This run uses the IHP SG13G2 PDK with a modified .lib file. The gates' delay, capacitance and power values were changed, so the results differ from those of the original IHP SG13G2. The other PDK files (.lef, .gds, wire RC) are unchanged.

$ cat src/rtl/gardner_iq_agc_if.sv
// -----------------------------------------------------------------------------
// gardner_iq_agc_if
// I/Q sample bus between the matched filter, the gain pre-processor and the
// Gardner timing-error detector.
//   I_in_tdata / I_in_tvalid   : signed I sample into the pre-processor
//   Q_in_tdata / Q_in_tvalid   : signed Q sample into the pre-processor
//   I_out_tdata / I_out_tvalid : scaled, saturated I out of the pre-processor
//   Q_out_tdata / Q_out_tvalid : scaled, saturated Q out of the pre-processor
// master : the side that sources input samples and consumes scaled samples
// slave  : the pre-processor itself
// -----------------------------------------------------------------------------
interface gardner_iq_agc_if #(
    parameter int WIDTH     = 16,
    parameter int OUT_WIDTH = 16
);
    logic signed [WIDTH-1:0]     I_in_tdata;
    logic                        I_in_tvalid;
    logic signed [WIDTH-1:0]     Q_in_tdata;
    logic                        Q_in_tvalid;
    logic signed [OUT_WIDTH-1:0] I_out_tdata;
    logic                        I_out_tvalid;
    logic signed [OUT_WIDTH-1:0] Q_out_tdata;
    logic                        Q_out_tvalid;

    modport master (
        output I_in_tdata, I_in_tvalid, Q_in_tdata, Q_in_tvalid,
        input  I_out_tdata, I_out_tvalid, Q_out_tdata, Q_out_tvalid
    );

    modport slave (
        input  I_in_tdata, I_in_tvalid, Q_in_tdata, Q_in_tvalid,
        output I_out_tdata, I_out_tvalid, Q_out_tdata, Q_out_tvalid
    );
endinterface

$ cat src/rtl/gardner_iq_agc.sv
// -----------------------------------------------------------------------------
// gardner_iq_agc
// I/Q pre-processor ahead of the Gardner timing-error detector. Each accepted
// I/Q pair is arithmetically right-shifted by shift_cur and saturated to
// OUT_WIDTH. The shift is either forced from fixed_shift (auto_en = 0) or
// derived from the peak magnitude over windows of 2^WIN_LOG2 accepted samples.
// Ports:
//   clk, rst_n  : rising-edge clock, asynchronous active-low reset
//   bus         : I/Q input and output streams (slave side)
//   auto_en     : 1 = automatic gain control, 0 = manual shift
//   fixed_shift : manual shift amount
//   shift_cur   : shift currently applied to accepted samples
//   sat         : output sample of this cycle was clipped on I or Q
//   locked      : automatic tracking has settled on the target shift
// -----------------------------------------------------------------------------
module gardner_iq_agc #(
    parameter int WIDTH      = 16,
    parameter int OUT_WIDTH  = 16,
    parameter int SHIFT_W    = 3,
    parameter int WIN_LOG2   = 6,
    parameter int TARGET_MSB = 12,
    parameter int INIT_SHIFT = 2
) (
    input  logic               clk,
    input  logic               rst_n,
    gardner_iq_agc_if.slave    bus,
    input  logic               auto_en,
    input  logic [SHIFT_W-1:0] fixed_shift,
    output logic [SHIFT_W-1:0] shift_cur,
    output logic               sat,
    output logic               locked
);

    localparam int MAG_W     = WIDTH - 1;
    localparam int P_W       = $clog2(WIDTH);
    localparam int MAX_SHIFT = (1 << SHIFT_W) - 1;

    typedef enum logic [1:0] {
        ST_MANUAL = 2'd0,
        ST_ACQ    = 2'd1,
        ST_TRACK  = 2'd2
    } state_t;

    // |x| with the most negative code clamped so it fits in WIDTH-1 bits
    function automatic logic [MAG_W-1:0] abs_sat(input logic signed [WIDTH-1:0] x);
        logic [MAG_W-1:0] r;
        if (x[WIDTH-1] == 1'b0) begin
            r = x[MAG_W-1:0];
        end else if (x[MAG_W-1:0] == {MAG_W{1'b0}}) begin
            r = {MAG_W{1'b1}};
        end else begin
            r = MAG_W'($unsigned(-x));
        end
        return r;
    endfunction

    // Index of the highest set bit; 0 when the input is 0
    function automatic logic [P_W-1:0] msb_index(input logic [MAG_W-1:0] m);
        logic [P_W-1:0] idx;
        idx = {P_W{1'b0}};
        for (int i = 0; i < MAG_W; i++) begin
            if (m[i]) begin
                idx = P_W'(i);
            end else begin
                idx = idx;
            end
        end
        return idx;
    endfunction

    // Shift that would bring the peak's top bit to TARGET_MSB, clamped
    function automatic logic [SHIFT_W-1:0] target_of(input logic [P_W-1:0] p);
        int diff;
        logic [SHIFT_W-1:0] r;
        diff = int'(p) - TARGET_MSB;
        if (diff < 0) begin
            r = {SHIFT_W{1'b0}};
        end else if (diff > MAX_SHIFT) begin
            r = SHIFT_W'(MAX_SHIFT);
        end else begin
            r = SHIFT_W'(diff);
        end
        return r;
    endfunction

    // Arithmetic shift then saturate; result is {clipped, value}.
    // The shifted value fits when every bit from the sign down to the output
    // sign position agrees.
    function automatic logic [OUT_WIDTH:0] scale_sat(
        input logic signed [WIDTH-1:0] x,
        input logic [SHIFT_W-1:0]      sh
    );
        logic signed [WIDTH-1:0] y;
        logic [OUT_WIDTH:0]      r;
        y = x >>> sh;
        if ((&y[WIDTH-1:OUT_WIDTH-1]) || (~|y[WIDTH-1:OUT_WIDTH-1])) begin
            r = {1'b0, y[OUT_WIDTH-1:0]};
        end else if (y[WIDTH-1]) begin
            r = {1'b1, 1'b1, {(OUT_WIDTH-1){1'b0}}};
        end else begin
            r = {1'b1, 1'b0, {(OUT_WIDTH-1){1'b1}}};
        end
        return r;
    endfunction

    state_t                      state_q, state_d;
    logic [SHIFT_W-1:0]          shift_q, shift_d;
    logic [WIN_LOG2-1:0]         cnt_q, cnt_d;
    logic [MAG_W-1:0]            peak_q, peak_d;
    logic                        locked_q, locked_d;
    logic signed [OUT_WIDTH-1:0] i_out_q, i_out_d;
    logic signed [OUT_WIDTH-1:0] q_out_q, q_out_d;
    logic                        vld_q, vld_d;
    logic                        sat_q, sat_d;

    logic                        accept_s;
    logic [OUT_WIDTH:0]          sc_i_s, sc_q_s;
    logic [MAG_W-1:0]            mag_i_s, mag_q_s, mag_s, peak_win_s;
    logic [SHIFT_W-1:0]          target_s;
    logic                        last_s;

    // Acceptance, magnitude and the window peak including the current sample
    always_comb begin
        accept_s   = bus.I_in_tvalid & bus.Q_in_tvalid;
        mag_i_s    = abs_sat(bus.I_in_tdata);
        mag_q_s    = abs_sat(bus.Q_in_tdata);
        if (mag_i_s > mag_q_s) begin
            mag_s = mag_i_s;
        end else begin
            mag_s = mag_q_s;
        end
        if (mag_s > peak_q) begin
            peak_win_s = mag_s;
        end else begin
            peak_win_s = peak_q;
        end
        target_s = target_of(msb_index(peak_win_s));
        last_s   = &cnt_q;
    end

    // Datapath: scale and saturate with the shift in force at acceptance
    always_comb begin
        sc_i_s = scale_sat(bus.I_in_tdata, shift_q);
        sc_q_s = scale_sat(bus.Q_in_tdata, shift_q);
        if (accept_s) begin
            vld_d   = 1'b1;
            i_out_d = sc_i_s[OUT_WIDTH-1:0];
            q_out_d = sc_q_s[OUT_WIDTH-1:0];
            sat_d   = sc_i_s[OUT_WIDTH] | sc_q_s[OUT_WIDTH];
        end else begin
            vld_d   = 1'b0;
            i_out_d = {OUT_WIDTH{1'b0}};
            q_out_d = {OUT_WIDTH{1'b0}};
            sat_d   = 1'b0;
        end
    end

    // Gain-control FSM: next state, shift, window counter, peak and lock
    always_comb begin
        state_d  = state_q;
        shift_d  = shift_q;
        cnt_d    = cnt_q;
        peak_d   = peak_q;
        locked_d = locked_q;
        if (!auto_en) begin
            // Manual from any state: a partial window is thrown away
            state_d  = ST_MANUAL;
            shift_d  = fixed_shift;
            cnt_d    = {WIN_LOG2{1'b0}};
            peak_d   = {MAG_W{1'b0}};
            locked_d = 1'b0;
        end else begin
            case (state_q)
                ST_MANUAL: begin
                    // Acquisition starts from whatever shift is in force
                    state_d  = ST_ACQ;
                    cnt_d    = {WIN_LOG2{1'b0}};
                    peak_d   = {MAG_W{1'b0}};
                    locked_d = 1'b0;
                end
                ST_ACQ: begin
                    if (accept_s && last_s) begin
                        shift_d = target_s;
                        state_d = ST_TRACK;
                        cnt_d   = {WIN_LOG2{1'b0}};
                        peak_d  = {MAG_W{1'b0}};
                    end else if (accept_s) begin
                        cnt_d  = cnt_q + WIN_LOG2'(1);
                        peak_d = peak_win_s;
                    end else begin
                        cnt_d = cnt_q;
                    end
                end
                ST_TRACK: begin
                    if (accept_s && last_s) begin
                        // Slew by one step per window to avoid gain jumps
                        if (target_s > shift_q) begin
                            shift_d = shift_q + SHIFT_W'(1);
                        end else if (target_s < shift_q) begin
                            shift_d = shift_q - SHIFT_W'(1);
                        end else begin
                            shift_d = shift_q;
                        end
                        locked_d = (target_s == shift_q);
                        cnt_d    = {WIN_LOG2{1'b0}};
                        peak_d   = {MAG_W{1'b0}};
                    end else if (accept_s) begin
                        cnt_d  = cnt_q + WIN_LOG2'(1);
                        peak_d = peak_win_s;
                    end else begin
                        cnt_d = cnt_q;
                    end
                end
                default: begin
                    state_d  = ST_ACQ;
                    cnt_d    = {WIN_LOG2{1'b0}};
                    peak_d   = {MAG_W{1'b0}};
                    locked_d = 1'b0;
                end
            endcase
        end
    end

    // State and control registers; reset lands in ACQ so that with auto_en
    // low the first edge after release moves to MANUAL
    always_ff @(posedge clk or negedge rst_n) begin
        if (!rst_n) begin
            state_q  <= ST_ACQ;
            shift_q  <= SHIFT_W'(INIT_SHIFT);
            cnt_q    <= {WIN_LOG2{1'b0}};
            peak_q   <= {MAG_W{1'b0}};
            locked_q <= 1'b0;
        end else begin
            state_q  <= state_d;
            shift_q  <= shift_d;
            cnt_q    <= cnt_d;
            peak_q   <= peak_d;
            locked_q <= locked_d;
        end
    end

    // Output registers: one cycle from acceptance to output
    always_ff @(posedge clk or negedge rst_n) begin
        if (!rst_n) begin
            i_out_q <= {OUT_WIDTH{1'b0}};
            q_out_q <= {OUT_WIDTH{1'b0}};
            vld_q   <= 1'b0;
            sat_q   <= 1'b0;
        end else begin
            i_out_q <= i_out_d;
            q_out_q <= q_out_d;
            vld_q   <= vld_d;
            sat_q   <= sat_d;
        end
    end

    assign bus.I_out_tdata  = i_out_q;
    assign bus.Q_out_tdata  = q_out_q;
    assign bus.I_out_tvalid = vld_q;
    assign bus.Q_out_tvalid = vld_q;
    assign shift_cur        = shift_q;
    assign sat              = sat_q;
    assign locked           = locked_q;

endmodule

$ cat src/flat_wrapper.sv
// flat-port wrapper written by rule: the top's interface ports become plain ports
module gardner_iq_agc_flat 
#(
    parameter int WIDTH      = 16,
    parameter int OUT_WIDTH  = 16,
    parameter int SHIFT_W    = 3,
    parameter int WIN_LOG2   = 6,
    parameter int TARGET_MSB = 12,
    parameter int INIT_SHIFT = 2
)
  (clk, rst_n, auto_en, fixed_shift, shift_cur, sat, locked, bus_I_in_tdata, bus_I_in_tvalid, bus_Q_in_tdata, bus_Q_in_tvalid, bus_I_out_tdata, bus_I_out_tvalid, bus_Q_out_tdata, bus_Q_out_tvalid);
  gardner_iq_agc_if #(.WIDTH(WIDTH), .OUT_WIDTH(OUT_WIDTH)) bus_i ();
  input  logic clk;
  input  logic rst_n;
  input  logic auto_en;
  input  logic [SHIFT_W-1:0] fixed_shift;
  output logic [SHIFT_W-1:0] shift_cur;
  output logic sat;
  output logic locked;
  input wire logic [$bits(bus_i.I_in_tdata)-1:0] bus_I_in_tdata;
  input wire logic [$bits(bus_i.I_in_tvalid)-1:0] bus_I_in_tvalid;
  input wire logic [$bits(bus_i.Q_in_tdata)-1:0] bus_Q_in_tdata;
  input wire logic [$bits(bus_i.Q_in_tvalid)-1:0] bus_Q_in_tvalid;
  output wire logic [$bits(bus_i.I_out_tdata)-1:0] bus_I_out_tdata;
  output wire logic [$bits(bus_i.I_out_tvalid)-1:0] bus_I_out_tvalid;
  output wire logic [$bits(bus_i.Q_out_tdata)-1:0] bus_Q_out_tdata;
  output wire logic [$bits(bus_i.Q_out_tvalid)-1:0] bus_Q_out_tvalid;
  assign bus_i.I_in_tdata = bus_I_in_tdata;
  assign bus_i.I_in_tvalid = bus_I_in_tvalid;
  assign bus_i.Q_in_tdata = bus_Q_in_tdata;
  assign bus_i.Q_in_tvalid = bus_Q_in_tvalid;
  assign bus_I_out_tdata = bus_i.I_out_tdata;
  assign bus_I_out_tvalid = bus_i.I_out_tvalid;
  assign bus_Q_out_tdata = bus_i.Q_out_tdata;
  assign bus_Q_out_tvalid = bus_i.Q_out_tvalid;
  gardner_iq_agc #(.WIDTH(WIDTH), .OUT_WIDTH(OUT_WIDTH), .SHIFT_W(SHIFT_W), .WIN_LOG2(WIN_LOG2), .TARGET_MSB(TARGET_MSB), .INIT_SHIFT(INIT_SHIFT)) u_core (.clk(clk), .rst_n(rst_n), .bus(bus_i), .auto_en(auto_en), .fixed_shift(fixed_shift), .shift_cur(shift_cur), .sat(sat), .locked(locked));
endmodule
$ cat config.mk
export PLATFORM = ihp-sg13g2
export DESIGN_NAME = gardner_iq_agc_flat
export DESIGN_NICKNAME = d
export VERILOG_FILES = /design/src/rtl/gardner_iq_agc_if.sv /design/src/rtl/gardner_iq_agc.sv /design/src/flat_wrapper.sv
export SDC_FILE = /design/constraint.sdc
export NUM_CORES = 1
export LEC_CHECK = 0
export BUFFER_PORTS_ARGS = -buffer_cell sg13g2_buf_2
export CELL_PAD_IN_SITES_DETAIL_PLACEMENT = 0
export CELL_PAD_IN_SITES_GLOBAL_PLACEMENT = 1
export CORE_UTILIZATION = 42
export CTS_CLUSTER_SIZE = 8
export DETAILED_ROUTE_END_ITERATION = 8
export LIB_FILES = /design/modified/sg13g2_stdcell_typ_1p20V_25C.lib
export PLACE_DENSITY_LB_ADDON = 0.1
export SLEW_MARGIN = 10
export SYNTH_ARGS = -nofsm -noshare
export SYNTH_HDL_FRONTEND = slang
export SYNTH_SLANG_ARGS = --single-unit
$ cat constraint.sdc
create_clock -name clk -period 3.4 [get_ports clk]
set_input_delay 0.85 -clock clk [delete_from_list [all_inputs] [get_ports clk]]
set_output_delay 0.85 -clock clk [all_outputs]
set_load 0.02 [all_outputs]
$ cat ihp-sg13g2_excerpts/config.mk
# From ihp-sg13g2/config.mk (excerpt)
# The design's config.mk overrides what is set with ?=.
export DONT_USE_CELLS += \
sg13g2_lgcp_1 \
sg13g2_sighold \
sg13g2_slgcp_1 \
sg13g2_dfrbp_2
export CORE_MARGIN ?= 17.5
export PLACE_DENSITY ?= 0.65
export MIN_ROUTING_LAYER    ?= Metal2
export MAX_ROUTING_LAYER    ?= Metal5
$ cat ihp-sg13g2_excerpts/tech.lef
# From ihp-sg13g2/lef/sg13g2_tech.lef (excerpt)
LAYER Metal1
  TYPE ROUTING ;
  DIRECTION HORIZONTAL ;
  PITCH 0.42 ;
  WIDTH 0.16 ;
END Metal1
LAYER Metal2
  TYPE ROUTING ;
  DIRECTION VERTICAL ;
  PITCH 0.48 ;
  WIDTH 0.20 ;
END Metal2
LAYER Metal3
  TYPE ROUTING ;
  DIRECTION HORIZONTAL ;
  PITCH 0.42 ;
  WIDTH 0.20 ;
END Metal3
LAYER Metal4
  TYPE ROUTING ;
  DIRECTION VERTICAL ;
  PITCH 0.48 ;
  WIDTH 0.20 ;
END Metal4
LAYER Metal5
  TYPE ROUTING ;
  DIRECTION HORIZONTAL ;
  PITCH 0.42 ;
  WIDTH 0.20 ;
END Metal5
# From ihp-sg13g2/lef/sg13g2_stdcell.lef (excerpt)
SITE CoreSite
  CLASS CORE ;
  SIZE 0.48 BY 3.78 ;
END CoreSite
$ cat ihp-sg13g2_excerpts/setRC.tcl
# From ihp-sg13g2/setRC.tcl (excerpt)
# Resistance in kohm and capacitance in pF, per um of wire. Final timing uses extracted values instead.
set_layer_rc -layer Metal2 -resistance 2.53519E-03 -capacitance 1.69121E-04
set_layer_rc -layer Metal3 -resistance 1.54329E-03 -capacitance 1.82832E-04
set_layer_rc -layer Metal4 -resistance 6.31424E-04 -capacitance 1.66454E-04
set_layer_rc -layer Metal5 -resistance 6.84051E-04 -capacitance 8.57431E-05
set_wire_rc -signal -resistance 2.07259E-03 -capacitance 1.73072E-04
set_wire_rc -clock -resistance 2.48603E-03 -capacitance 1.44812E-04
$ cat ihp-sg13g2_excerpts/modified/cells.lib
/* modified .lib (not the original values) */
/* An excerpt, not the whole library; the values are the modified ones that the flow read. Cells:
   for some kinds of gate, the type with the most total area after synthesis of the first run. It
   also covers part of the worst setup path after layout of the first run. Some of that path's arcs
   have their delay table, with only the index points near the path's slews and loads. Of an arc's
   conditions, only those that set its delay on the path are kept. Further tables are examples, with
   their first few index points only. Other cells, attributes and tables are omitted. */
/* /design/modified/sg13g2_stdcell_typ_1p20V_25C.lib (modified) */
library (sg13g2_stdcell_typ_1p20V_25C) {
  delay_model : table_lookup;
  capacitive_load_unit (1,pf);
  leakage_power_unit : "1pW";
  time_unit : "1ns";
  voltage_unit : "1V";
  input_threshold_pct_fall : 50;
  input_threshold_pct_rise : 50;
  nom_voltage : 1.2;
  output_threshold_pct_fall : 50;
  output_threshold_pct_rise : 50;
  slew_lower_threshold_pct_fall : 20;
  slew_lower_threshold_pct_rise : 20;
  slew_upper_threshold_pct_fall : 80;
  slew_upper_threshold_pct_rise : 80;
  power_lut_template (POWER_7x7ds1) {
    variable_1 : input_transition_time;
    variable_2 : total_output_net_capacitance;
  }
  lu_table_template (TIMING_DELAY_7x7ds1) {
    variable_1 : input_net_transition;
    variable_2 : total_output_net_capacitance;
  }
  power_lut_template (passive_POWER_7x1ds1) {
    variable_1 : input_transition_time;
  }
  cell (sg13g2_a21oi_1) {
    area : 9.072;
    cell_leakage_power : 192.321;
    pin (Y) {
      direction : "output";
      function : "!((A1*A2)+B1)";
      timing () {
        related_pin : "B1";
        timing_sense : negative_unate;
        timing_type : combinational;
        when : "(A1 * !A2)";
        cell_fall (TIMING_DELAY_7x7ds1) {
          index_1 ("0.0186, 0.0966");
          index_2 ("0.001, 0.0234");
          values ( \
            "0.0213707, 0.071379", \
            "0.0422866, 0.115702" \
          );
        }
      }
    }
    pin (A1) {
      direction : "input";
      capacitance : 0.00201933;
    }
    pin (A2) {
      direction : "input";
      capacitance : 0.00204316;
    }
    pin (B1) {
      direction : "input";
      capacitance : 0.00192845;
    }
  }
  cell (sg13g2_and2_1) {
    area : 9.072;
    cell_leakage_power : 356.41;
    pin (X) {
      direction : "output";
      function : "(A*B)";
    }
    pin (A) {
      direction : "input";
      capacitance : 0.00239001;
    }
    pin (B) {
      direction : "input";
      capacitance : 0.00238395;
    }
  }
  cell (sg13g2_and4_1) {
    area : 14.5152;
    pin (X) {
      direction : "output";
      function : "(A*B*C*D)";
      timing () {
        related_pin : "A";
        timing_sense : positive_unate;
        timing_type : combinational;
        cell_rise (TIMING_DELAY_7x7ds1) {
          index_1 ("0.0186, 0.0966, 0.174");
          index_2 ("0.001, 0.0234");
          values ( \
            "0.0910264, 0.15732", \
            "0.115088, 0.18193", \
            "0.13474, 0.202316" \
          );
        }
      }
    }
    pin (A) {
      direction : "input";
      capacitance : 0.00222758;
    }
    pin (B) {
      direction : "input";
      capacitance : 0.00234604;
    }
    pin (C) {
      direction : "input";
      capacitance : 0.00234172;
    }
    pin (D) {
      direction : "input";
      capacitance : 0.0023492;
    }
  }
  cell (sg13g2_buf_1) {
    area : 7.2576;
    cell_leakage_power : 253.729;
    pin (X) {
      direction : "output";
      function : "A";
      timing () {
        related_pin : "A";
        timing_sense : positive_unate;
        timing_type : combinational;
        cell_rise (TIMING_DELAY_7x7ds1) {
          index_1 ("0.0186, 0.0966, 0.174, 0.3294, 0.6408");
          index_2 ("0.001, 0.0234");
          values ( \
            "0.0387667, 0.0899457", \
            "0.06472, 0.116398", \
            "0.0809546, 0.133208", \
            "0.103668, 0.158109", \
            "0.134204, 0.194226" \
          );
        }
      }
    }
    pin (A) {
      direction : "input";
      capacitance : 0.00203705;
    }
  }
  cell (sg13g2_dfrbpq_1) {
    area : 48.9888;
    cell_leakage_power : 1291.61;
    pin (Q) {
      direction : "output";
      function : "IQ";
      timing () {
        related_pin : "CLK";
        timing_sense : non_unate;
        timing_type : rising_edge;
        cell_rise (TIMING_DELAY_7x7ds1) {
          index_1 ("0.0186, 0.0966, 0.174");
          index_2 ("0.001, 0.0234, 0.039");
          values ( \
            "0.134428, 0.190538, 0.22779", \
            "0.166739, 0.223344, 0.260695", \
            "0.188815, 0.245315, 0.282657" \
          );
        }
      }
    }
    pin (CLK) {
      direction : "input";
      capacitance : 0.00224344;
      internal_power () {
        rise_power (passive_POWER_7x1ds1) {
          index_1 ("0.0186, 0.0966, 0.174");
          values ( \
            "0.0202156, 0.0195087, 0.019557" \
          );
        }
      }
    }
    pin (D) {
      direction : "input";
      capacitance : 0.00114989;
    }
    pin (RESET_B) {
      direction : "input";
      capacitance : 0.00412019;
    }
    ff (IQ,IQN) {
      clear : "RESET_B'";
      clocked_on : "CLK";
      next_state : "D";
    }
  }
  cell (sg13g2_inv_1) {
    area : 5.4432;
    cell_leakage_power : 161.288;
    pin (Y) {
      direction : "output";
      function : "!(A)";
      timing () {
        related_pin : "A";
        timing_sense : negative_unate;
        timing_type : combinational;
        cell_rise (TIMING_DELAY_7x7ds1) {
          index_1 ("0.0186, 0.0966, 0.174");
          index_2 ("0.001, 0.0234, 0.039");
          values ( \
            "0.0201534, 0.083199, 0.125574", \
            "0.0390367, 0.124831, 0.168895", \
            "0.0484701, 0.157809, 0.207012" \
          );
        }
      }
    }
    pin (A) {
      direction : "input";
      capacitance : 0.00255203;
    }
  }
  cell (sg13g2_mux2_1) {
    area : 18.144;
    cell_leakage_power : 660.189;
    pin (X) {
      direction : "output";
      function : "(!S*A0)+(S*A1)";
      timing () {
        related_pin : "S";
        timing_sense : positive_unate;
        timing_type : combinational;
        when : "(!A0 * A1)";
        cell_rise (TIMING_DELAY_7x7ds1) {
          index_1 ("0.0186, 0.0966");
          index_2 ("0.001, 0.0234");
          values ( \
            "0.0646982, 0.120122", \
            "0.0907312, 0.146627" \
          );
        }
      }
      internal_power () {
        related_pin : "S";
        rise_power (POWER_7x7ds1) {
          index_1 ("0.0186, 0.0966, 0.174");
          index_2 ("0.001, 0.0234, 0.039");
          values ( \
            "0.0104383, 0.010876, 0.0109076", \
            "0.0103332, 0.0107487, 0.0108159", \
            "0.0102974, 0.0106314, 0.0107023" \
          );
        }
      }
    }
    pin (A0) {
      direction : "input";
      capacitance : 0.00230786;
    }
    pin (A1) {
      direction : "input";
      capacitance : 0.00239423;
    }
    pin (S) {
      direction : "input";
      capacitance : 0.00419176;
    }
  }
  cell (sg13g2_nand2_1) {
    area : 7.2576;
    cell_leakage_power : 214.488;
    pin (Y) {
      direction : "output";
      function : "!(A*B)";
      internal_power () {
        related_pin : "B";
        rise_power (POWER_7x7ds1) {
          index_1 ("0.0186, 0.0966, 0.174");
          index_2 ("0.001, 0.0234, 0.039");
          values ( \
            "0.00339513, 0.00365192, 0.00360896", \
            "0.00312961, 0.00341498, 0.00342403", \
            "0.0033321, 0.00330765, 0.00337224" \
          );
        }
      }
    }
    pin (A) {
      direction : "input";
      capacitance : 0.00236646;
    }
    pin (B) {
      direction : "input";
      capacitance : 0.00244206;
    }
  }
  cell (sg13g2_nand4_1) {
    area : 10.8864;
    pin (Y) {
      direction : "output";
      function : "!(A*B*C*D)";
      timing () {
        related_pin : "B";
        timing_sense : negative_unate;
        timing_type : combinational;
        cell_fall (TIMING_DELAY_7x7ds1) {
          index_1 ("0.0186, 0.0966, 0.174");
          index_2 ("0.001, 0.0234");
          values ( \
            "0.0804822, 0.281594", \
            "0.109728, 0.317784", \
            "0.130556, 0.352102" \
          );
        }
      }
    }
    pin (A) {
      direction : "input";
      capacitance : 0.00235424;
    }
    pin (B) {
      direction : "input";
      capacitance : 0.00246848;
    }
    pin (C) {
      direction : "input";
      capacitance : 0.00248384;
    }
    pin (D) {
      direction : "input";
      capacitance : 0.00245946;
    }
  }
  cell (sg13g2_nor2_1) {
    area : 7.2576;
    cell_leakage_power : 132.678;
    pin (Y) {
      direction : "output";
      function : "!(A+B)";
      timing () {
        related_pin : "A";
        timing_sense : negative_unate;
        timing_type : combinational;
        cell_fall (TIMING_DELAY_7x7ds1) {
          index_1 ("0.0186, 0.0966");
          index_2 ("0.001, 0.0234");
          values ( \
            "0.0186088, 0.056728", \
            "0.0380632, 0.0912028" \
          );
        }
      }
    }
    pin (A) {
      direction : "input";
      capacitance : 0.00294946;
    }
    pin (B) {
      direction : "input";
      capacitance : 0.00283149;
    }
  }
  cell (sg13g2_o21ai_1) {
    area : 9.072;
    cell_leakage_power : 331.797;
    pin (Y) {
      direction : "output";
      function : "!((A1+A2)*B1)";
      timing () {
        related_pin : "A1";
        timing_sense : negative_unate;
        timing_type : combinational;
        cell_rise (TIMING_DELAY_7x7ds1) {
          index_1 ("0.0186, 0.0966");
          index_2 ("0.001, 0.0234, 0.039");
          values ( \
            "0.0648363, 0.216918, 0.321054", \
            "0.0924879, 0.248351, 0.352762" \
          );
        }
      }
    }
    pin (A1) {
      direction : "input";
      capacitance : 0.00225894;
    }
    pin (A2) {
      direction : "input";
      capacitance : 0.0022382;
    }
    pin (B1) {
      direction : "input";
      capacitance : 0.00215045;
    }
  }
  cell (sg13g2_or2_1) {
    area : 9.072;
    cell_leakage_power : 257.365;
    pin (X) {
      direction : "output";
      function : "(A+B)";
    }
    pin (A) {
      direction : "input";
      capacitance : 0.00202437;
    }
    pin (B) {
      direction : "input";
      capacitance : 0.00188364;
    }
  }
  cell (sg13g2_or4_1) {
    area : 14.5152;
    pin (X) {
      direction : "output";
      function : "(A+B+C+D)";
      timing () {
        related_pin : "C";
        timing_sense : positive_unate;
        timing_type : combinational;
        cell_fall (TIMING_DELAY_7x7ds1) {
          index_1 ("0.0186, 0.0966");
          index_2 ("0.001, 0.0234");
          values ( \
            "0.166238, 0.252877", \
            "0.191865, 0.279143" \
          );
        }
      }
    }
    pin (A) {
      direction : "input";
      capacitance : 0.00212204;
    }
    pin (B) {
      direction : "input";
      capacitance : 0.00204766;
    }
    pin (C) {
      direction : "input";
      capacitance : 0.0020208;
    }
    pin (D) {
      direction : "input";
      capacitance : 0.00195348;
    }
  }
  cell (sg13g2_tielo) {
    area : 7.2576;
    cell_leakage_power : 119.745;
    pin (L_LO) {
      direction : "output";
      function : "0";
    }
  }
  cell (sg13g2_xnor2_1) {
    area : 14.5152;
    cell_leakage_power : 461.598;
    pin (Y) {
      direction : "output";
      function : "!(A^B)";
      timing () {
        related_pin : "A";
        timing_sense : non_unate;
        timing_type : combinational;
        cell_rise (TIMING_DELAY_7x7ds1) {
          index_1 ("0.0186, 0.0966, 0.174");
          index_2 ("0.001, 0.0234, 0.039");
          values ( \
            "0.0582038, 0.199464, 0.295691", \
            "0.0876734, 0.233884, 0.330501", \
            "0.105981, 0.263613, 0.361064" \
          );
        }
      }
    }
    pin (A) {
      direction : "input";
      capacitance : 0.00416012;
    }
    pin (B) {
      direction : "input";
      capacitance : 0.00376535;
    }
  }
}
# results with the modified .lib
# Cells and area after synthesis of the first run, for the excerpt's cell types
[synth_cell_usage] lib_cell="dfrbpq_1" count=60 total_area_um2=2939.3
[synth_cell_usage] lib_cell="mux2_1" count=72 total_area_um2=1306.4
[synth_cell_usage] lib_cell="nand2_1" count=104 total_area_um2=754.8
[synth_cell_usage] lib_cell="a21oi_1" count=82 total_area_um2=743.9
[synth_cell_usage] lib_cell="buf_1" count=98 total_area_um2=711.2
[synth_cell_usage] lib_cell="nor2_1" count=91 total_area_um2=660.4
[synth_cell_usage] lib_cell="o21ai_1" count=70 total_area_um2=635.0
[synth_cell_usage] lib_cell="xnor2_1" count=17 total_area_um2=246.8
[synth_cell_usage] lib_cell="or2_1" count=23 total_area_um2=208.7
[synth_cell_usage] lib_cell="and2_1" count=21 total_area_um2=190.5
[synth_cell_usage] lib_cell="inv_1" count=24 total_area_um2=130.6
[synth_cell_usage] lib_cell="nand4_1" count=12 total_area_um2=130.6
[synth_cell_usage] lib_cell="and4_1" count=7 total_area_um2=101.6
[synth_cell_usage] lib_cell="or4_1" count=7 total_area_um2=101.6
[synth_cell_usage] lib_cell="tielo" count=1 total_area_um2=7.3
[synth_cell_usage] lib_cell="types not in the excerpt (20)" count=236 total_area_um2=2750.4
[synth_cell_usage] lib_cell="all cells" count=925 total_area_um2=11619.2

# Cell delays on the worst setup path of the routed design of the first run
# Extracted parasitics: loads include the wires, and delays are computed at the effective capacitance, not at the whole load.
[layout_launch] kind="input to register" port_arrival_ns=0.8500
[layout_arcs] lib_cell="buf_2" arc="A -> X" edge_in_out="fall -> fall" input_wire_delay_ns=0.0000 input_slew_ns=0.0001 load_pF=0.0142 arc_delay_ns=0.0546
[layout_arcs] lib_cell="nor3_1" arc="A -> Y" edge_in_out="fall -> rise" input_wire_delay_ns=0.0002 input_slew_ns=0.0259 load_pF=0.0169 arc_delay_ns=0.1630
[layout_arcs] lib_cell="buf_1" arc="A -> X" edge_in_out="rise -> rise" input_wire_delay_ns=0.0004 input_slew_ns=0.1773 load_pF=0.0069 arc_delay_ns=0.0952
[layout_arcs] lib_cell="nand4_1" arc="B -> Y" edge_in_out="rise -> fall" input_wire_delay_ns=0.0000 input_slew_ns=0.0329 load_pF=0.0136 arc_delay_ns=0.2000
[layout_arcs] lib_cell="buf_2" arc="A -> X" edge_in_out="fall -> fall" input_wire_delay_ns=0.0003 input_slew_ns=0.2036 load_pF=0.0112 arc_delay_ns=0.1108
[layout_arcs] lib_cell="buf_1" arc="A -> X" edge_in_out="fall -> fall" input_wire_delay_ns=0.0001 input_slew_ns=0.0283 load_pF=0.0064 arc_delay_ns=0.0546
[layout_arcs] lib_cell="o21ai_1" arc="A1 -> Y" edge_in_out="fall -> rise" input_wire_delay_ns=0.0000 input_slew_ns=0.0228 load_pF=0.0076 arc_delay_ns=0.1111
[layout_arcs] lib_cell="buf_2" arc="A -> X" edge_in_out="rise -> rise" input_wire_delay_ns=0.0001 input_slew_ns=0.1038 load_pF=0.0163 arc_delay_ns=0.0932
[layout_arcs] lib_cell="nand4_1" arc="B -> Y" edge_in_out="rise -> fall" input_wire_delay_ns=0.0001 input_slew_ns=0.0358 load_pF=0.0072 arc_delay_ns=0.1428
[layout_arcs] lib_cell="a21o_1" arc="A1 -> X" edge_in_out="fall -> fall" input_wire_delay_ns=0.0001 input_slew_ns=0.1295 load_pF=0.0035 arc_delay_ns=0.1322
[layout_arcs] lib_cell="nand3_1" arc="C -> Y" edge_in_out="fall -> rise" input_wire_delay_ns=0.0000 input_slew_ns=0.0280 load_pF=0.0156 arc_delay_ns=0.0883
[layout_arcs] lib_cell="and4_1" arc="A -> X" edge_in_out="rise -> rise" input_wire_delay_ns=0.0004 input_slew_ns=0.0918 load_pF=0.0136 arc_delay_ns=0.1511
[layout_arcs] lib_cell="[3 not listed]"
[layout_arcs] lib_cell="buf_8" arc="A -> X" edge_in_out="rise -> rise" input_wire_delay_ns=0.0009 input_slew_ns=0.0671 load_pF=0.0187 arc_delay_ns=0.0673
[layout_arcs] lib_cell="a21oi_1" arc="B1 -> Y" edge_in_out="rise -> fall" input_wire_delay_ns=0.0002 input_slew_ns=0.0193 load_pF=0.0034 arc_delay_ns=0.0270
[layout_arcs] lib_cell="or4_1" arc="B -> X" edge_in_out="fall -> fall" input_wire_delay_ns=0.0000 input_slew_ns=0.0405 load_pF=0.0059 arc_delay_ns=0.2078
[layout_arcs] lib_cell="a21oi_2" arc="B1 -> Y" edge_in_out="fall -> rise" input_wire_delay_ns=0.0001 input_slew_ns=0.0498 load_pF=0.0056 arc_delay_ns=0.0621
[layout_arcs] lib_cell="buf_1" arc="A -> X" edge_in_out="rise -> rise" input_wire_delay_ns=0.0000 input_slew_ns=0.0512 load_pF=0.0062 arc_delay_ns=0.0614
[layout_arcs] lib_cell="nor2_1" arc="A -> Y" edge_in_out="rise -> fall" input_wire_delay_ns=0.0000 input_slew_ns=0.0274 load_pF=0.0083 arc_delay_ns=0.0338
[layout_arcs] lib_cell="or4_1" arc="C -> X" edge_in_out="fall -> fall" input_wire_delay_ns=0.0001 input_slew_ns=0.0331 load_pF=0.0026 arc_delay_ns=0.1774
[layout_arcs] lib_cell="o21ai_1" arc="B1 -> Y" edge_in_out="fall -> rise" input_wire_delay_ns=0.0000 input_slew_ns=0.0407 load_pF=0.0049 arc_delay_ns=0.0460
[layout_arcs] lib_cell="buf_4" arc="A -> X" edge_in_out="rise -> rise" input_wire_delay_ns=0.0000 input_slew_ns=0.0867 load_pF=0.0261 arc_delay_ns=0.0997
[layout_arcs] lib_cell="mux2_1" arc="S -> X" edge_in_out="rise -> rise" input_wire_delay_ns=0.0005 input_slew_ns=0.0341 load_pF=0.0064 arc_delay_ns=0.0834
[layout_arcs] lib_cell="nor2_2" arc="B -> Y" edge_in_out="rise -> fall" input_wire_delay_ns=0.0001 input_slew_ns=0.0369 load_pF=0.0095 arc_delay_ns=0.0270
[layout_arcs] lib_cell="a221oi_1" arc="A2 -> Y" edge_in_out="fall -> rise" input_wire_delay_ns=0.0001 input_slew_ns=0.0299 load_pF=0.0023 arc_delay_ns=0.1294
[layout_path_end] t_arrival_ns=3.5442 required_time_ns=3.4982 path_slack_ns=-0.0460

# results with the modified .lib
==> results by group, run 1 <==
Drt
  – Via density: just over 6
  – Detailed-route DRC error count: 0
  – Routed Antenna Nets: 0
  – Final wirelength: 29,700 um
  – Violation count after the first detailed-routing iteration: 483
  – Vias: 7,127
  – DR WL/cell: between 20 and 30 um
  – DRT Pass-1 Iters: 5

Setup path
  – CP required: 3.50 ns
  – Crit path DAT: about 3.5 ns
  – R2R Path Start: u_core.peak_q[7]
  – Worst-path fanout max: 6
  – R2R Path End: u_core.shift_cur[0]
  – Crit path to: u_core.shift_cur[0]
  – Setup crit start kind: primary input
  – Depth of the worst register-to-register path: 16
  – CP Capture Type: flop
  – Setup slack, reg-to-reg: 1.71 ns
  – Crit path kind: in -> reg
  – Crit path from: bus_I_in_tdata[8]

Floorplan
  – I/O pin count: 79
  – Die Y: 201 um
  – Die area: 0.0405 sq mm
  – Width of the die: around 200 um
  – Initial Util: roughly 43%
  – Tap Cells: 0
  – Core area: 0.0269 sq mm
  – Row cnt: 43

Layout
  – Most frequent cells in the layout: 219 x buf_1, 109 x buf_2, 99 x nand2_1, 88 x nor2_1, 75 x a21oi_1
  – Proportion of layout cells with a drive suffix above 1: 15.0%
  – Final Util: 53.6%
  – Area growth from synthesis to layout: 24.1%
  – Most common cell after layout, fill and taps aside: buf_1
  – Antenna Cells: 0
  – Final Net Count: between 1k and 1.5k
  – Fillcell total: roughly 1.6k

STA
  – Fin Clk Skew: roughly 0.006 ns
  – Unrepaired setup endpoints after global routing: yes
  – Final WS setup: -0.0460 ns
  – Final count of negative-setup-slack endpoints: 7
  – Period utilization: 101%
  – Final-report hold violation count: 0
  – Worst-margin pin slew: 0.270 ns
  – Slew HR: between 80% and 90%
  – Max-fanout violation count: 1
  – Min Tclk post-route: 3.45 ns
  – WHS: approximately 0.27 ns
  – Slew Viols, Final: 0
  – Max Clock Freq: 290 MHz

Power and ir drop
  – Switching part of the total: 17.0%
  – Peak VDD IR: roughly 4600 uV
  – Pwr/cell area: 248 mW/mm^2
  – Seq pwr share: 51.8%
  – Power Total: 3.57 mW
  – P_sw: 0.606 mW
  – Combinational share of power: 20.1%
  – P_int: 2.97 mW
  – Clock share of power: 28.1%
  – Leakage: 1820 nW

Logic synthesis
  – Largest cells by area after synthesis: dfrbpq_1 25%, mux2_1 11%, nand2_1 6.5%
  – Register area share after synthesis: 25.3%
  – Synth Register Bits: 60
  – Distinct cells, synth: 35
  – Post-synth top area cell: dfrbpq_1
  – Post-synth top area share: 25.3%
  – Syn_nets: 965
  – Mapped Area: 0.0116 sq mm
  – Synthesis Warnings: 1
  – Syn avg cell area: ~13 sq um
  – Main flop type after synthesis: dfrbpq_1
  – Gate count after technology mapping: roughly 930

Outcome
  – Status: finished, violations left
  – Failing checks: max-fanout violations, negative setup slack

Min path
  – Worst Hold Depth: 2
  – Hold WC Path Type: reg -> reg

Clock network
  – Clk slew on worst S/H paths: 0.02 ns
  – CTS hold repair buffers: 0
  – CTS tree: done
  – Root Driver: buf_8
  – CTS H-tree lvls: 4
  – CTS Buf Count: 17
  – Clock tree sinks: 60
  – Worst-Skew Late Latency: between 0.2 and 0.25 ns
  – Maximum clock insertion buffer count: 2

Global routing
  – Total Routing Usage GR: 9.91%
  – Grt ovf: 0
  – Antenna violations before repair: 0
  – First-pass GRT wire length: approximately 46,000 um
  – Largest net degree at the start of global routing: 17
  – Number of global-route vias before repair: between 7k and 8k

Placement
  – Gp weighted congestion: 0.552
  – Final HPWL DP: 24,500 um
  – PortBufs: 77

Job
  – MaxCap Viol Count: 0
-- worst min path at each step --
stage	startpoint	endpoint	slack [ns]
after global routing	u_core.peak_q[6]	u_core.peak_q[6]	0.29
after CTS	u_core.peak_q[9]	u_core.peak_q[9]	0.28
after floorplan	u_core.peak_q[6]	u_core.peak_q[6]	0.24
final	u_core.peak_q[9]	u_core.peak_q[9]	0.27
after global placement	u_core.peak_q[9]	u_core.peak_q[9]	0.27
after detailed placement	u_core.peak_q[9]	u_core.peak_q[9]	0.27
-- per-layer routing --
metal | vias up | wire length, um | global-route usage [%]
Metal1 | 3692 | - | -
Metal2 | 3245 | 15000 | 24.1
Metal3 | 188 | 13400 | 16.0
Metal4 | 2 | 1310 | 0.386
Metal5 | - | 30 | 0
-- layout make-up --
cell class | count | area [sq um] | area share, %
repair buffers | 336 | 2830 | 19.6
flip-flops and latches | 60 | 2940 | 20.4
multi-input cells | 724 | 7730 | 53.6
tie cells | 1 | 7.26 | 0.0503
clock buffers | 21 | 786 | 5.45
inverters | 24 | 131 | 0.906
-- worst max-delay path: stages --
cell and delay (ns):
buf_2 0.05, nor3_1 0.16, buf_1 0.10, nand4_1 0.20, buf_2 0.11, buf_1 0.05
o21ai_1 0.11, buf_2 0.09, nand4_1 0.14, a21o_1 0.13, nand3_1 0.09, and4_1 0.15
a21o_2 0.13, buf_1 0.05, buf_2 0.09, buf_8 0.07, a21oi_1 0.03, or4_1 0.21
a21oi_2 0.06, buf_1 0.06, nor2_1 0.03, or4_1 0.18, o21ai_1 0.05, buf_4 0.10
mux2_1 0.08, nor2_2 0.03, a221oi_1 0.13
-- power by group through the flow --
| stage | logic, mW | registers (mW) | clock network (mW) |
|---|---|---|---|
| 2_1_floorplan | 0.482 | 1.87 | 0 |
| 3_3_place_gp | 0.674 | 1.86 | 0 |
| 3_5_place_dp | 0.682 | 1.86 | 0 |
| 4_1_cts | 0.695 | 1.85 | 1.02 |
| 5_1_grt | 0.785 | 1.85 | 1.05 |
| 6_report | 0.718 | 1.85 | 1.00 |
-- registers in the layout, indices dropped and copies added, names as in the netlist --
name	count
u_core.cnt_q	6
u_core.bus.I_out_tvalid	1
u_core.shift_cur	3
u_core.bus.Q_out_tdata	16
u_core.state_q	2
u_core.bus.I_out_tdata	16
u_core.locked	1
u_core.peak_q	15
-- stage by stage --
step / std cells / setup slack [ns] / setup TNS [ns] / instance area [sq um]
3_3_place_gp: 1132 / -0.404 / -5.94 / 13300
6_report: 1166 / -0.0460 / -0.158 / 14400
4_1_cts: 1160 / 0.00161 / 0 / 14200
5_1_grt: 1166 / -0.203 / -2.66 / 14400
2_1_floorplan: 925 / 0.0906 / 0 / 11600
3_5_place_dp: 1132 / -0.396 / -5.63 / 13300
-- kinds of logic after synthesis --
kind of cell	count (synthesis)	share of synthesized area [%]
AO/OA/AOI/OAI	198	17.1
multiplexers	76	12.6
XOR/XNOR	24	3.00
buffers and inverters	140	9.45
other	1	0.0625
AND/OR/NAND/NOR	426	32.5
flip-flops	60	25.3
-- synth_stat cells, drive strengths merged, types with 12 or more instances --
cell type,count
o21ai,70
nand3,32
buf,116
xnor2,17
nor3,30
mux2,72
inv,24
nor4,13
nand4,12
nor2b,28
a21oi,82
nand2,105
a221oi,20
dfrbpq,60
a21o,19
nor2,92
and2,21
or2,23
nand2b,36
-- what timing repair did --
item,CTS,global route
pin swaps,10,26
resized for setup,10,36
setup buffers,7,7
setup endpoints to repair,17,17
hold endpoints to repair,0,0
(Power assumes the default switching activity.)
==> run 2: changes to the inputs <==
--- a/config.mk
+++ b/config.mk
@@ -5,12 +5,12 @@
 export SDC_FILE = /design/constraint.sdc
 export NUM_CORES = 1
 export LEC_CHECK = 0
-export BUFFER_PORTS_ARGS = -buffer_cell sg13g2_buf_2
 export CELL_PAD_IN_SITES_DETAIL_PLACEMENT = 0
 export CELL_PAD_IN_SITES_GLOBAL_PLACEMENT = 1
-export CORE_UTILIZATION = 42
+export CORE_UTILIZATION = 45
 export CTS_CLUSTER_SIZE = 8
 export DETAILED_ROUTE_END_ITERATION = 8
+export DONT_BUFFER_PORTS = 1
 export LIB_FILES = /design/modified/sg13g2_stdcell_typ_1p20V_25C.lib
 export PLACE_DENSITY_LB_ADDON = 0.1
 export SLEW_MARGIN = 10
# results with the modified .lib
==> run 2 against run 1 <==
Compared with the run above:
- the flow finishes with violations (max-fanout violations)
- critical path type unchanged
- clock skew fell by 0.0029 ns
- sequential share of layout area rose by 2.7 points
- worst setup slack better by 0.061 ns
- first-iteration DRC count decreased by 20%
- register-to-register slack got worse by 0.08 ns
- utilization down 3.4 points
- cell count down 16%
- sequential power about the same
- power is 3.5% lower
- via count shrank 8.9%
- critical path depth decreased by 3
- non-clock buffer count is 185 lower
==> results by group, run 2 (synthesized netlist as in run 1, its figures left out) <==
Clock network
  – CTS Buf Count: 17
  – CTS H-tree lvls: 4
  – Root Driver: buf_8
  – Clock tree sinks: 60
  – Maximum clock insertion buffer count: 2
  – CTS tree: done
  – Clk slew on worst S/H paths: 0.02 ns
  – Worst-Skew Late Latency: around 0.21 ns

Setup path
  – Slowest-stage cell, CP: or4_1
  – Setup crit start kind: primary input
  – Crit path DAT: 3.49 ns
  – CP Capture Type: flop
  – Worst path cell trace: or4_1, buf_2, or4_1, a22oi_1, xor2_1, a221oi_1, buf_2, and4_1, nand4_1, and4_1, a21o_2, buf_2, buf_8, mux2_1, and2_1, nor4_2, a221oi_1, or4_1, o21ai_1, buf_2, mux2_1, nor2_2, buf_1, a22oi_1
  – Worst path max stage delay: around 0.27 ns
  – Crit path kind: in -> reg
  – Worst-path fanout max: 10
  – CP dominant cell by count: buf_2
  – CP required: 3.50 ns

Layout
  – Final Util: 50.1%
  – Most frequent cells in the layout: 123 x buf_1, 103 x nand2_1, 89 x nor2_1, 77 x a21oi_1, 72 x mux2_1
  – Area growth from synthesis to layout: 9.82%
  – Proportion of layout cells with a drive suffix above 1: 7.24%
  – Most common cell after layout, fill and taps aside: buf_1
  – Antenna Cells: 0
  – Final Net Count: just over 1k

Drt
  – DRT Pass-1 Iters: 4
  – Via density: between 6 and 7
  – Vias: 6,493
  – DR WL/cell: roughly 28 um
  – Violation count after the first detailed-routing iteration: roughly 390
  – Final wirelength: 27,300 um
  – Detailed-route DRC error count: 0
  – Routed Antenna Nets: 0

Floorplan
  – Die Y: about 200 um
  – Die area: 0.0383 sq mm
  – Tap Cells: 0
  – Initial Util: 45.7%
  – Width of the die: slightly below 200 um
  – I/O pin count: 79
  – Core area: 0.0255 sq mm
  – Row cnt: 42

STA
  – Slew HR: 89.1%
  – Slew Viols, Final: 0
  – Fin Clk Skew: approximately 0.0032 ns
  – Final count of negative-setup-slack endpoints: 0
  – Max Clock Freq: 295 MHz
  – Max-fanout violation count: 1
  – Unrepaired setup endpoints after global routing: yes
  – Period utilization: about 100%
  – Min Tclk post-route: 3.39 ns
  – Final-report hold violation count: 0
  – Worst-margin pin slew: 0.272 ns
  – Setup TNS Final: 0 ns

Global routing
  – Total Routing Usage GR: 9.63%
  – Metal3 Use GR: 15.4%
  – Number of global-route vias before repair: 6,450
  – First-pass GRT wire length: 43,000 um
  – Largest net degree at the start of global routing: between 60 and 70
  – Grt ovf: 0
  – Metal4 usage: 0.336%
  – Metal2 usage: 23.8%
  – Antenna violations before repair: 0
  – Gr busiest metal: Metal2

Job
  – MaxCap Viol Count: 0

Placement
  – Gp weighted congestion: approximately 0.52
  – PortBufs: 0
  – Final HPWL DP: 21,600 um

Power and ir drop
  – Pwr/cell area: 270 mW/mm^2
  – Leakage: 1800 nW
  – Power Total: 3.45 mW
  – Peak VDD IR: 4590 uV

Outcome
  – Status: finished, violations left
  – Failing checks: max-fanout violations

Min path
  – Hold WC Path Type: reg -> reg
run 2: final cells by class:
cell class	count	area (sq um)
multi-input combinational	724	7630
timing repair buffer	151	1260
tie	1	7.26
inverter	24	131
sequential	60	2940
fill	1551	12700
clock buffer	21	786
run 2: final timing paths:
kind                                         from                         to  slack [ns]  cells past startpoint
worst max-delay path            bus_I_in_tdata[0]        u_core.shift_cur[1]        0.01                     24
worst min-delay path             u_core.peak_q[9]           u_core.peak_q[9]        0.28                      2
worst max register to register   u_core.peak_q[7]              u_core.locked        1.63                     16
worst min register to register   u_core.peak_q[9]           u_core.peak_q[9]        0.28                      2
max in group asynchronous                   rst_n  u_core.bus.Q_out_tdata[2]        2.61                      0
min in group asynchronous                   rst_n           u_core.peak_q[8]        0.73                      0
run 2: layer usage:
layer   wire, um  part of all wire (%)  up-vias
Metal5         0                     0        -
Metal4      1180                   4.3        0
Metal3     12400                    45      196
Metal2     13800                    50     2982
Metal1         -                     -     3315
run 2: repair_timing:
item	CTS	global route
hold buffers	0	0
setup buffers	0	18
gates resized for setup	0	21
endpoints found under the setup margin	0	17
run 2: power breakdown:
| part | internal (mW) | switching, mW |
|---|---|---|
| logic | 0.346 | 0.248 |
| registers | 1.84 | 0.0322 |
| clock network | 0.733 | 0.249 |
run 2: through the flow:
stage / cells / worst slack [ns] / hold slack (ns) / area (sq um)
final: 981 / 0.0148 / 0.280 / 12800
after global routing: 981 / -0.176 / 0.301 / 12800
after CTS: 963 / 0.0298 / 0.275 / 12500
after detailed placement: 942 / -0.196 / 0.270 / 11700
after global placement: 942 / -0.0984 / 0.265 / 11700
after floorplan: 925 / 0.0906 / 0.241 / 11600
run 2: worst max-delay path, delay by kind of cell:
kind                      cells  cell delay [ns]
xor gates and xnor gates      1             0.10
AOI/OAI and AO/OA             6             0.60
and+or+nand+nor               9             1.24
muxes                         2             0.23
buffers and inverters         6             0.46
==> run 3: changes to the inputs <==
--- a/config.mk
+++ b/config.mk
@@ -13,6 +13,7 @@
 export DONT_BUFFER_PORTS = 1
 export LIB_FILES = /design/modified/sg13g2_stdcell_typ_1p20V_25C.lib
 export PLACE_DENSITY_LB_ADDON = 0.1
+export SETUP_SLACK_MARGIN = 0.1
 export SLEW_MARGIN = 10
 export SYNTH_ARGS = -nofsm -noshare
 export SYNTH_HDL_FRONTEND = slang
# results with the modified .lib
==> run 3 against run 2 <==
Compared with the run above:
- the flow still finishes with violations (max-fanout violations)
- worst hold slack got worse by 0.019 ns
- sequential power barely moved
- die area did not move
- via count rose by 0.11%
- worst setup slack improved by 0.039 ns
- wire length fell by 0.58%
- non-clock buffer count fell by 11
- register-to-register slack improved by 0.02 ns
- sequential share of layout area rose by 0.20 points
- clock-buffer cell count did not move
- critical path type unchanged
- largest power group unchanged
==> results by group, run 3 (synthesized netlist as in run 1, its figures left out) <==
Power and ir drop
  – Switching part of the total: 15.5%
  – Pwr/cell area: 272 mW/mm^2
  – Seq pwr share: 54.3%
  – Leakage: 1810 nW
  – Clock share of power: around 29%
  – Peak VDD IR: 2950 uV
  – P_int: 2.91 mW
  – Combinational share of power: 16.9%
  – Power Total: 3.45 mW
  – P_sw: 0.533 mW

Clock network
  – Clk slew on worst S/H paths: 0.02 ns
  – CTS hold repair buffers: 0
  – CTS H-tree lvls: 4
  – Clock tree sinks: 60
  – Maximum clock insertion buffer count: 2
  – Worst-Skew Late Latency: 0.22 ns
  – CTS tree: done
  – Root Driver: buf_8
  – CTS Buf Count: 17

STA
  – Final-report hold violation count: 0
  – Period utilization: 98.4%
  – Fin Clk Skew: 0.0181 ns
  – WHS: 0.261 ns
  – Min Tclk post-route: between 3 and 4 ns
  – Max-fanout violation count: 1
  – Max Clock Freq: ~300 MHz
  – Final count of negative-setup-slack endpoints: 0
  – Final WS setup: 0.0535 ns
  – Slew HR: 88.9%
  – Setup TNS Final: 0 ns
  – Slew Viols, Final: 0
  – Unrepaired setup endpoints after global routing: yes
  – Worst-margin pin slew: between 0.2 and 0.3 ns

Global routing
  – Largest net degree at the start of global routing: 61
  – Number of global-route vias before repair: 6,422
  – First-pass GRT wire length: approximately 43,000 um
  – Antenna violations before repair: 0
  – Total Routing Usage GR: 9.52%
  – Grt ovf: 0

Floorplan
  – Core area: 0.0255 sq mm
  – Initial Util: 45.7%
  – I/O pin count: 79
  – Width of the die: 196 um
  – Row cnt: 42
  – Tap Cells: 0
  – Die Y: 196 um
  – Die area: 0.0383 sq mm

Drt
  – DR WL/cell: about 28 um
  – Final wirelength: 27,200 um
  – Vias: roughly 6.5k
  – Detailed-route DRC error count: 0
  – Violation count after the first detailed-routing iteration: 389
  – DRT Pass-1 Iters: 5
  – Via density: approximately 6.7
  – Routed Antenna Nets: 0

Setup path
  – Crit path kind: in -> reg
  – CP Capture Type: flop
  – Worst-path fanout max: 11
  – CP required: 3.49 ns
  – Setup crit start kind: primary input
  – Setup slack, reg-to-reg: 1.65 ns
  – Crit path DAT: roughly 3.4 ns

Layout
  – Most frequent cells in the layout: 116 x buf_1, 102 x nand2_1, 90 x nor2_1, 79 x a21oi_1, 72 x mux2_1
  – Antenna Cells: 0
  – Area occupied by multi-input gates: 0.00763 sq mm
  – Register area: 0.00294 sq mm
  – Final Util: 49.7%
  – Most common cell after layout, fill and taps aside: buf_1
  – Fin cells: 970
  – Fillcell total: about 1.6k
  – Final Net Count: ~1.0k
  – Proportion of layout cells with a drive suffix above 1: 6.70%
  – Area growth from synthesis to layout: 8.87%
  – Design area: 0.0127 sq mm

Job
  – MaxCap Viol Count: 0

Placement
  – Gp weighted congestion: 0.506
  – PortBufs: 0
  – Cells after DPL: 940
  – Pre-CTS WS: -0.183 ns
  – Final HPWL DP: 21,600 um
  – Placed inst area: 0.0117 sq mm

Min path
  – Hold WC Path Type: reg -> reg

Outcome
  – Status: finished, violations left
  – Failing checks: max-fanout violations
[run 3: path summary, 6_finish.rpt]
kind,startpoint,end,cells after the start
worst min register to register,u_core.peak_q[14],u_core.peak_q[14],2
worst max-delay path,bus_Q_in_tdata[0],u_core.shift_cur[0],24
min in group asynchronous,rst_n,u_core.peak_q[7],0
worst min-delay path,u_core.peak_q[14],u_core.peak_q[14],2
worst max register to register,u_core.peak_q[7],u_core.shift_cur[0],15
max in group asynchronous,rst_n,u_core.bus.I_out_tdata[15],0
[run 3: per-layer routing]
layer   GRT usage (%)  wire (um)
Metal3           15.0      12300
Metal5              0          0
Metal4          0.452       1220
Metal2           23.7      13700
[run 3: cell type report]
type                       instances  share of cell area [%]
clock buffer                      21                    6.21
inverter                          24                    1.03
timing repair buffer             140                    9.12
tie                                1                  0.0574
multi-input combinational        724                    60.3
sequential                        60                    23.2
[run 3: timing repair]
item / in CTS / in global routing
setup buffers: 2 / 7
endpoints found under the setup margin: 6 / 16
pin swaps: 3 / 15
cloned: 0 / 0
resized for setup: 1 / 11
[run 3: worst max-delay path, stage by stage]
cell      delay, ns
or4_1          0.21
buf_4          0.08
nor4_2         0.11
a221oi_1       0.12
buf_1          0.07
buf_1          0.05
a21o_1         0.10
a221oi_1       0.14
buf_2          0.09
and4_1         0.13
nand4_1        0.09
and4_1         0.10
a21o_2         0.16
buf_2          0.07
mux2_1         0.09
a221oi_1       0.16
o21ai_1        0.10
a221oi_1       0.16
or4_1          0.13
o21ai_1        0.08
buf_8          0.08
mux2_1         0.11
nor2_2         0.03
a221oi_1       0.13
[run 3: power groups by stage]
stage                     logic, mW  registers, mW  clock network [mW]
after floorplan               0.482           1.87                   0
after global routing          0.635           1.87                1.05
after global placement        0.560           1.88                   0
final                         0.582           1.87               0.993
after CTS                     0.569           1.87                1.01
after detailed placement      0.565           1.88                   0
